File: src/rtl/serial_feed_pkg.sv
// serial_feed_pkg: shared state encoding and default widths for the serial bit feeder
package serial_feed_pkg;
  typedef enum logic {IDLE, SHIFT} state_e;
  localparam int DATA_W_DEFAULT = 8;
  localparam int DIV_W_DEFAULT  = 8;
endpackage

File: src/rtl/serial_bit_feeder_tick_gen.sv
// tick_gen: free-running period counter, pulses tick when count reaches period.
// Ports: clk, rst_n (async low), clr (restart count), en (count while high),
//        period (tick period minus 1), tick (high on the last cycle of each period).
module tick_gen
  import serial_feed_pkg::*;
#(
  parameter int DIV_W = DIV_W_DEFAULT
) (
  input  logic             clk,
  input  logic             rst_n,
  input  logic             clr,
  input  logic             en,
  input  logic [DIV_W-1:0] period,
  output logic             tick
);
  logic [DIV_W-1:0] cnt_q, cnt_d;
  always_comb begin
    tick  = en && (cnt_q == period);
    cnt_d = (clr || !en || tick) ? '0 : cnt_q + 1'b1;
  end
  always_ff @(posedge clk or negedge rst_n)
    if (!rst_n) cnt_q <= '0;
    else        cnt_q <= cnt_d;
endmodule

File: src/rtl/serial_bit_feeder.sv
// serial_bit_feeder: parallel-to-serial stage emitting one bit per programmable tick.
// Ports: clk, rst_n (async low); in_data/in_valid/in_ready word handshake;
//        div (tick period minus 1) and lsb_first, both latched on accept;
//        bit_out (held serial bit), bit_valid (one-cycle strobe per new bit), busy (SHIFT).
module serial_bit_feeder
  import serial_feed_pkg::*;
#(
  parameter int DATA_W = DATA_W_DEFAULT,
  parameter int DIV_W  = DIV_W_DEFAULT
) (
  input  logic              clk,
  input  logic              rst_n,
  input  logic [DATA_W-1:0] in_data,
  input  logic              in_valid,
  output logic              in_ready,
  input  logic [DIV_W-1:0]  div,
  input  logic              lsb_first,
  output logic              bit_out,
  output logic              bit_valid,
  output logic              busy
);
  localparam int CNT_W = (DATA_W > 1) ? $clog2(DATA_W) : 1;
  localparam logic [CNT_W-1:0] LAST_BIT = CNT_W'(DATA_W - 1);
  state_e            state_q, state_d;
  logic [DATA_W-1:0] sr_q, sr_d;
  logic [CNT_W-1:0]  bit_cnt_q, bit_cnt_d;
  logic [DIV_W-1:0]  div_q, div_d;
  logic              lsb_q, lsb_d;
  logic              bit_out_q, bit_out_d;
  logic              bit_valid_q, bit_valid_d;
  logic              tick, last, accept, head;
  tick_gen #(.DIV_W(DIV_W)) u_tick (
    .clk    (clk),
    .rst_n  (rst_n),
    .clr    (accept),
    .en     (state_q == SHIFT),
    .period (div_q),
    .tick   (tick)
  );
  // The final bit's tick doubles as an accept slot so back-to-back words keep cadence.
  always_comb begin
    last        = tick && (bit_cnt_q == LAST_BIT);
    in_ready    = (state_q == IDLE) || last;
    accept      = in_valid && in_ready;
    head        = lsb_q ? sr_q[0] : sr_q[DATA_W-1];
    bit_valid_d = tick;
    bit_out_d   = tick ? head : bit_out_q;
    sr_d        = accept ? in_data : tick ? (lsb_q ? sr_q >> 1 : sr_q << 1) : sr_q;
    bit_cnt_d   = accept ? '0 : tick ? bit_cnt_q + 1'b1 : bit_cnt_q;
    div_d       = accept ? div : div_q;
    lsb_d       = accept ? lsb_first : lsb_q;
    state_d     = accept ? SHIFT : last ? IDLE : state_q;
  end
  always_ff @(posedge clk or negedge rst_n)
    if (!rst_n) begin
      state_q     <= IDLE;
      sr_q        <= '0;
      bit_cnt_q   <= '0;
      div_q       <= '0;
      lsb_q       <= 1'b0;
      bit_out_q   <= 1'b0;
      bit_valid_q <= 1'b0;
    end else begin
      state_q     <= state_d;
      sr_q        <= sr_d;
      bit_cnt_q   <= bit_cnt_d;
      div_q       <= div_d;
      lsb_q       <= lsb_d;
      bit_out_q   <= bit_out_d;
      bit_valid_q <= bit_valid_d;
    end
  assign bit_out   = bit_out_q;
  assign bit_valid = bit_valid_q;
  assign busy      = (state_q == SHIFT);
endmodule

File: config.mk
export PLATFORM = ihp-sg13g2
export DESIGN_NAME = serial_bit_feeder
export DESIGN_NICKNAME = d
export VERILOG_FILES = /design/src/rtl/serial_feed_pkg.sv /design/src/rtl/serial_bit_feeder_tick_gen.sv /design/src/rtl/serial_bit_feeder.sv
export SDC_FILE = /design/constraint.sdc
export NUM_CORES = 1
export LEC_CHECK = 0
export BUFFER_PORTS_ARGS = -buffer_cell sg13g2_buf_2
export CORE_AREA = 22 22 145 124
export CTS_BUF_LIST = sg13g2_buf_8 sg13g2_buf_16
export DETAILED_ROUTE_END_ITERATION = 12
export DIE_AREA = 0 0 167 146
export GPL_TIMING_DRIVEN = 0
export MAX_ROUTING_LAYER = Metal4
export PLACE_DENSITY_LB_ADDON = 0.05
export SLEW_MARGIN = 10
export SYNTH_ARGS = -nofsm -noshare
export SYNTH_HDL_FRONTEND = slang
export SYNTH_SLANG_ARGS = --single-unit
File: constraint.sdc
create_clock -name clk -period 3.1 [get_ports clk]
set_clock_uncertainty 0.2 [all_clocks]
set_input_delay 0.31 -clock clk [delete_from_list [all_inputs] [get_ports clk]]
set_output_delay 0.31 -clock clk [all_outputs]
set_load 0.005 [all_outputs]
==> flow_summary.yaml, run 1 <==
timing:
  tightest_slew_ps: 290
  max_slew_margin: 0.884
  setup_tns_ps: 0
  setup_viol: 0
  drv_fanout: 0
  hold_violations: 0
  fmax_ghz: 0.450
  post-route-period-util: 0.716
  slew_viol_final: 0
  min_period_ps: 2220
  rsz0062_at_grt: "no"
finish:
  drive_above_1_share: 0.184
  diodes: 0
  final_common_cell: "dfrbpq_1"
  most-common-layout-cells: "31 x dfrbpq_1, 23 x buf_2, 21 x inv_1, 19 x nor2_1, 18 x mux2_1"
  area_growth_pct: 17.1
  nets: 211
  stdcell_count: 190
critical_path:
  rrSetupSlack_ps: 1100
  crit_required_ps: 2590
  reg2reg_depth: 8
  path_class: "flop to output pin"
  arrival_ps: 1710
  start_kind: "flop"
  worstPathMaxFanout: 8
  end_kind: "output pin"
drt:
  first_iter_violations: 55
  via_count: 1144
  drtAntennaViolNets: 0
  routed_wl_mm: 5.52
  post-route-drc-count: 0
  dr.pass1.iters: 3
  viasPerCell: 6.02
  wire_per_inst_um: 29.0
clock_network:
  cts_root_buffer: "buf_8"
  clockBufferDepth: 2
  cts_setup_buffers: 0
  cts_htree_levels: 3
  cts_made_buffers: 9
  clk_latency_ps: 170
  cts.sinks: 31
  cts_hold_buffers: 0
  cts-resized-gates: 0
  path_clk_slew_ps: 20
  cts_tree: "done"
synth:
  synth_top_area_cell: "dfrbpq_1"
  synth.avg_cell_area_um2: 19.0
  syn_inst: 149
  synth.area.top_cells: "dfrbpq_1 54%, mux2_1 12%, xnor2_1 7.2%, nor2_1 4.9%, inv_1 3.8%"
  yosysWarningCount: 1
  synth_area_um2: 2830
  synth-seq-area-share: 0.537
  synth-seq-cells: 31
  synth_nets: 169
  synth_top_area_share: 0.537
  synth_cell_type_count: 22
grt:
  grt_pass1_vias: 1288
  overflow: 0
  grt_usage: 0.0462
  grt_max_degree: 9
  antenna_found_initial: 0
  grt_pass1_wl_mm: 8.55
placed_design:
  dpl.cell_count: 180
  place_congestion: 0.600
  port-buffer-count: 22
  place_hpwl_mm: 4.13
floorplanning:
  die-area_um2: 24400
  rows: 26
  core_um2: 12100
  nWellTaps: 0
  die_y_um: 146
  start_util: 0.234
  ios: 24
  die_w_um: 167
status:
  status: "completed"
power:
  p_leak_nw: 561
  power.density_nw_per_um2: 466
  ir_worst_vdd_mv: 2.54
hold_path:
  hold_path_class: "flop to flop"
  holdPathStages: 2
job:
  drv_cap: 0
-- per-layer routing --
metal / wire, um / part of all wire / GRT usage / vias to the layer above
Metal3: 2830 / 0.51 / 0.0627 / 6
Metal5: 0 / 0 / - / -
Metal2: 2660 / 0.48 / 0.0708 / 529
Metal1: - / - / - / 609
Metal4: 32 / 0.0058 / 0 / 0
-- worst paths after layout --
path                                           start                         to
min in group asynchronous                      rst_n  u_tick.cnt_q[3]$_DFF_PN0_
hold / removal                   bit_out$_DFFE_PN0P_        bit_out$_DFFE_PN0P_
setup / recovery           u_tick.cnt_q[5]$_DFF_PN0_                   in_ready
hold reg to reg                  bit_out$_DFFE_PN0P_        bit_out$_DFFE_PN0P_
max in group asynchronous                      rst_n       div_q[0]$_DFFE_PN0P_
setup reg to reg           u_tick.cnt_q[5]$_DFF_PN0_       div_q[6]$_DFFE_PN0P_
-- sequential cells by signal, indices dropped and copies added (netlist names) --
register	cells
busy	1
bit_valid	1
bit_out	1
div_q	8
bit_cnt_q	3
u_tick.cnt_q	8
sr_q	8
lsb_q	1
-- critical path, stage by stage, from the launching register on --
cell and delay [ps]:
dfrbpq_1 220, xnor2_1 110, nand4_1 240, nor3_2 310, buf_2 180, buf_1 210
a21o_1 180, buf_2 90
-- synthesized netlist by cell type --
master	count
inv_1	20
nor2_1	19
buf_1	3
nor4_1	2
nor2b_1	1
xor2_1	4
a221oi_1	6
nand4_1	2
nand2b_1	2
and2_1	1
dfrbpq_1	31
a22oi_1	8
a21o_1	2
xnor2_1	14
nand2_1	5
buf_8	2
and3_1	1
nor3_2	1
nand3_1	3
a21oi_1	3
buf_2	1
mux2_1	18
-- report_power, final --
group	internal [mW]	switching [mW]
Combinational	0.191	0.163
Sequential	0.778	0.0784
Clock	0.213	0.119
-- stage by stage --
| stage | hold slack (ps) | setup WS [ps] | instance area, um2 | total power [mW] | utilization |
|---|---|---|---|---|---|
| final | 100 | 880 | 3310 | 1.54 | 0.274 |
| after global placement | 93.5 | 1170 | 3030 | 1.21 | 0.251 |
| after detailed placement | 96.2 | 1020 | 3100 | 1.22 | 0.256 |
| after floorplan | 88.9 | 1570 | 2830 | 1.12 | - |
| after CTS | 95.4 | 827 | 3310 | 1.56 | 0.274 |
| after global routing | 105 | 688 | 3310 | 1.63 | 0.274 |
-- cells by family (layout without fill, tap and decap cells) --
logic type	after synthesis	in the layout	synth area share
buffers and inverters	26	67	0.0660
and+or+nand+nor	37	37	0.110
DFF	31	31	0.537
muxes	18	18	0.115
xor gates and xnor gates	18	18	0.0923
AOI/OAI and AO/OA	19	19	0.0800
-- area by class of cell --
type,instances,area (um2)
buffer,6,78.0
clock buffer,9,212
clock inverter,1,5.44
fill,836,8760
inverter,20,109
multi-input combinational,92,1120
sequential,31,1520
timing repair buffer,31,265
Power figures use the tool's default switching activity.
==> run 2: changes to the inputs <==
- clock period: 3.1 -> 1.9 ns (I/O delays scaled with it)
==> run 2 against run 1 <==
  * Register-to-register slack worse by 890 ps
  * Worst hold slack got worse by 87 ps
  * First-iteration DRC count grew 1.8%
  * Die area stayed put
  * Via count rose by 3.4%
  * Largest cell class unchanged
  * Critical path type unchanged
  * Power increased by 65%
  * Largest power group unchanged
==> flow_summary.yaml, run 2 (synthesis results as in run 1) <==
drt:
  wl_metal4_um: 56
  viasPerCell: 5.69
  post-route-drc-count: 0
  dr_wl_metal3_mm: 2.78
  wire_per_inst_um: 26.8
  routed_wl_mm: 5.57
  drtAntennaViolNets: 0
  first_iter_violations: 56
  dr.pass1.iters: 4
  via_count: 1183
  routedLengthmetal2_mm: 2.73
critical_path:
  cp_cell_sequence: "xnor2_1, nand3_1, nor3_2, buf_2, buf_4, a21o_1, buf_2"
  r2r_start: "u_tick.cnt_q[4]$_DFF_PN0_"
  worstPathMaxFanout: 8
  arrival_ps: 1370
  reg2reg_depth: 8
  critPathMostFrequentCell: "buf_2"
  end_kind: "output pin"
  path_class: "flop to output pin"
  timing.rr.end: "div_q[6]$_DFFE_PN0P_"
  crit_required_ps: 1510
  rrSetupSlack_ps: 210
  start_kind: "flop"
  max_stage_delay_ps: 230
  cp_slowest_cell: "dfrbpq_1"
  critPathTopFamily: "simple AND/OR/NAND/NOR gates"
  cp_num_buf_inv: 3
floorplanning:
  die_w_um: 167
  rows: 26
  start_util: 0.234
  ios: 24
  die-area_um2: 24400
  nWellTaps: 0
  core_um2: 12100
  die_y_um: 146
clock_network:
  clockBufferDepth: 2
  cts_root_buffer: "buf_8"
  cts_htree_levels: 3
  cts_tree: "done"
  cts.sinks: 31
  cts_made_buffers: 9
  path_clk_slew_ps: 30
  clk_latency_ps: 170
grt:
  grt_max_degree: 9
  antenna_found_initial: 0
  grt_usage: 0.0470
  overflow: 0
  grt_pass1_wl_mm: 8.75
  grt_pass1_vias: 1346
finish:
  multi_input_area_um2: 1120
  diodes: 0
  drive_above_1_share: 0.183
  stdcell_count: 208
  area.sequential_um2: 1520
  most-common-layout-cells: "31 x dfrbpq_1, 25 x buf_2, 21 x inv_1, 19 x nor2_1, 18 x mux2_1"
  area_growth_pct: 26.5
  final_common_cell: "dfrbpq_1"
  reg_top3: "div_q x8, sr_q x8, u_tick.cnt_q x8"
  nFillCells: 827
  nets: 229
timing:
  min_period_ps: 1760
  drv_fanout: 0
  setup_viol: 0
  max_slew_margin: 0.892
  fmax_ghz: 0.568
  rsz0062_at_grt: "no"
  post-route-period-util: 0.926
  hold_violations: 0
  slew_viol_final: 0
  tightest_slew_ps: 270
  timing.hold.ws_ps: 13.2
power:
  ir_worst_vdd_mv: 4.13
  p_leak_nw: 548
  power.density_nw_per_um2: 711
job:
  drv_cap: 0
placed_design:
  place_congestion: 0.600
  place_hpwl_mm: 4.13
  port-buffer-count: 22
  dpl.cell_count: 180
hold_path:
  hold_path_class: "primary input to flop"
  whs_endpoint: "sr_q[1]$_DFFE_PN0P_"
  holdPathStages: 3
  hold_path.startpoint: "in_data[1]"
status:
  status: "completed"
-- run 2: how the worst max path moves through the flow --
stage / slack [ps] / cells after the start / from / end
global placement: 90 / 6 / u_tick.cnt_q[5]$_DFF_PN0_ / in_ready
finish: 140 / 7 / u_tick.cnt_q[4]$_DFF_PN0_ / in_ready
detailed placement: -130 / 8 / u_tick.cnt_q[5]$_DFF_PN0_ / div_q[6]$_DFFE_PN0P_
global route: 7 / 7 / u_tick.cnt_q[4]$_DFF_PN0_ / in_ready
floorplan: 390 / 7 / u_tick.cnt_q[5]$_DFF_PN0_ / div_q[5]$_DFFE_PN0P_
CTS: 70 / 8 / u_tick.cnt_q[0]$_DFF_PN0_ / in_ready
-- run 2: repair_timing --
action	in CTS	in global routing
endpoints found under the hold margin	13	1
setup buffers	4	0
hold buffers	13	1
resized for setup	1	2
setup endpoints to repair	17	3
pin swaps	2	1
-- run 2: layout make-up --
cell class | count | area share
Multi-Input combinational cell | 92 | 0.314
Clock inverter | 1 | 0.00152
Sequential cell | 31 | 0.424
Clock buffer | 9 | 0.0593
Buffer | 6 | 0.0218
Inverter | 20 | 0.0304
Timing Repair Buffer | 49 | 0.149
-- run 2: worst register-to-register path, delay by kind of cell (launching register included) --
kind | cells | stage delay [ps]
and+or+nand+nor | 2 | 360
buffers and inverters | 3 | 330
DFF | 1 | 230
muxes | 1 | 190
AOI/OAI and AO/OA | 1 | 160
xor gates and xnor gates | 1 | 110
-- run 2: through the flow --
| step | instance area (um2) | utilization | setup WS (ps) | power [mW] | setup TNS [ps] |
|---|---|---|---|---|---|
| after floorplan | 2830 | - | 394 | 1.83 | 0 |
| after global placement | 3030 | 0.251 | 86.1 | 1.98 | 0 |
| after detailed placement | 3100 | 0.256 | -135 | 1.99 | -936 |
| after CTS | 3560 | 0.295 | 72.8 | 2.57 | 0 |
| after global routing | 3580 | 0.297 | 6.87 | 2.69 | 0 |
| final | 3580 | 0.297 | 140 | 2.55 | 0 |
-- run 2: routing by layer --
layer,part of all wire,global-route usage,up-vias
Metal1,-,-,645
Metal2,0.49,0.0723,528
Metal3,0.50,0.0634,10
Metal4,0.010,0,0
Metal5,0,-,-
-- run 2: where the power goes --
group          switching [mW]  internal (mW)
Clock                   0.193          0.348
Combinational           0.271          0.337
Sequential              0.127           1.27
==> run 3: changes to the inputs <==
- RECOVER_POWER: not set -> 100
==> run 3 against run 2 <==
  * Non-clock buffer count did not move
  * Clock power barely moved
  * Final cell count did not move
  * Critical path type unchanged
  * Global-route usage did not move
  * Design area fell by 0.66%
  * Largest power group unchanged
  * Sequential share of layout area rose by 0.28 points
  * Die area did not move
  * Utilization fell by 0.20 points
  * Sequential cell count did not move
  * Worst hold slack barely moved
  * Maximum frequency fell by 0.14%
==> flow_summary.yaml, run 3 (synthesis results as in run 1) <==
grt:
  grt_max_degree: 9
  grt_usage: 0.0470
  overflow: 0
  grt_pass1_wl_mm: 8.75
  grt_pass1_vias: 1346
  antenna_found_initial: 0
timing:
  setup_viol: 0
  post-route-period-util: 0.927
  slew_viol_final: 0
  fmax_ghz: 0.568
  layout_setup_ws_ps: 138
  rsz0062_at_grt: "no"
  hold_violations: 0
  drv_fanout: 0
  tightest_slew_ps: 270
  min_period_ps: 1760
  max_slew_margin: 0.892
clock_network:
  cts_htree_levels: 3
  cts_tree: "done"
  path_clk_slew_ps: 30
  cts_root_buffer: "buf_8"
  cts.sinks: 31
  clk_latency_ps: 170
  cts_made_buffers: 9
  clockBufferDepth: 2
critical_path:
  cp_slowest_cell: "dfrbpq_1"
  start_kind: "flop"
  arrival_ps: 1370
  r2r_start: "u_tick.cnt_q[4]$_DFF_PN0_"
  critPathTopFamily: "simple AND/OR/NAND/NOR gates"
  reg2reg_depth: 8
  timing.rr.end: "div_q[6]$_DFFE_PN0P_"
  path_depth: 7
  rrSetupSlack_ps: 140
  crit_required_ps: 1510
  end_kind: "output pin"
  max_stage_delay_ps: 230
  cp_num_buf_inv: 3
  cp_cell_sequence: "xnor2_1, nand3_1, nor3_2, buf_2, buf_4, a21o_1, buf_2"
  path_class: "flop to output pin"
  critPathMostFrequentCell: "buf_2"
  worstPathMaxFanout: 8
placed_design:
  port-buffer-count: 22
  placed_area_um2: 3100
  place_congestion: 0.600
  dp_slack_ps: -135
  dpl.cell_count: 180
  place_hpwl_mm: 4.13
power:
  power.density_nw_per_um2: 714
  ir_worst_vdd_mv: 19.3
  p_leak_nw: 548
  design_power_total_mw: 2.54
finish:
  reg_top3: "div_q x8, sr_q x8, u_tick.cnt_q x8"
  drive_above_1_share: 0.159
  most-common-layout-cells: "31 x dfrbpq_1, 21 x buf_2, 21 x inv_1, 19 x nor2_1"
  area.sequential_um2: 1520
  nets: 229
  stdcell_count: 208
  diodes: 0
  final_core_util: 0.295
  multi_input_area_um2: 1120
  nFillCells: 830
  final_common_cell: "dfrbpq_1"
  fin_area_um2: 3560
  area_growth_pct: 25.7
floorplanning:
  ios: 24
  nWellTaps: 0
  core_um2: 12100
  die_y_um: 146
  rows: 26
  start_util: 0.234
  die-area_um2: 24400
  die_w_um: 167
drt:
  routed_wl_mm: 5.56
  dr.pass1.iters: 4
  via_count: 1180
  post-route-drc-count: 0
  wire_per_inst_um: 26.8
  viasPerCell: 5.67
  drtAntennaViolNets: 0
  first_iter_violations: 54
hold_path:
  holdPathStages: 3
  hold_path_class: "primary input to flop"
  hold_path.startpoint: "in_data[1]"
  whs_endpoint: "sr_q[1]$_DFFE_PN0P_"
job:
  drv_cap: 0
status:
  status: "completed"
run 3: repair_timing:
| item | CTS | global route |
|---|---|---|
| resized for setup | 1 | 2 |
| hold buffers | 13 | 1 |
| endpoints found under the hold margin | 13 | 1 |
| pin swaps | 2 | 1 |
| setup buffers | 4 | 0 |
| setup endpoints to repair | 17 | 3 |
run 3: routing by layer:
layer	global-route usage	wire length, um
Metal2	0.0723	2730
Metal5	-	0
Metal3	0.0634	2780
Metal4	0	56
run 3: how the worst max path moves through the flow:
stage / start / endpoint / slack (ps)
5_1_grt: u_tick.cnt_q[4]$_DFF_PN0_ / in_ready / 7
2_1_floorplan: u_tick.cnt_q[5]$_DFF_PN0_ / div_q[5]$_DFFE_PN0P_ / 390
6_report: u_tick.cnt_q[4]$_DFF_PN0_ / in_ready / 140
3_3_place_gp: u_tick.cnt_q[5]$_DFF_PN0_ / in_ready / 90
3_5_place_dp: u_tick.cnt_q[5]$_DFF_PN0_ / div_q[6]$_DFFE_PN0P_ / -130
4_1_cts: u_tick.cnt_q[0]$_DFF_PN0_ / in_ready / 70
run 3: per-stage QoR:
| stage | TNS (ps) | hold slack [ps] |
|---|---|---|
| after floorplan | 0 | 87.0 |
| after CTS | 0 | 2.17 |
| after detailed placement | -936 | 96.2 |
| after global placement | 0 | 93.5 |
| final | 0 | 13.2 |
| after global routing | 0 | 3.06 |
run 3: report_power, final:
group | switching (mW) | internal (mW) | total, mW
clock | 0.193 | 0.348 | 0.541
sequential | 0.128 | 1.27 | 1.40
combinational | 0.271 | 0.332 | 0.603
total | 0.591 | 1.95 | 2.54
run 3: final cells by class:
type / count / share of cell area
plain buffers: 6 / 0.0173
clock buffers: 9 / 0.0597
clock inverters: 1 / 0.00153
inverters: 20 / 0.0306
multi-input cells: 92 / 0.316
flip-flops and latches: 31 / 0.427
repair buffers: 49 / 0.148
run 3: worst min-delay path: stages:
cell	delay (ps)
buf_2	60
inv_1	40
a22oi_1	60
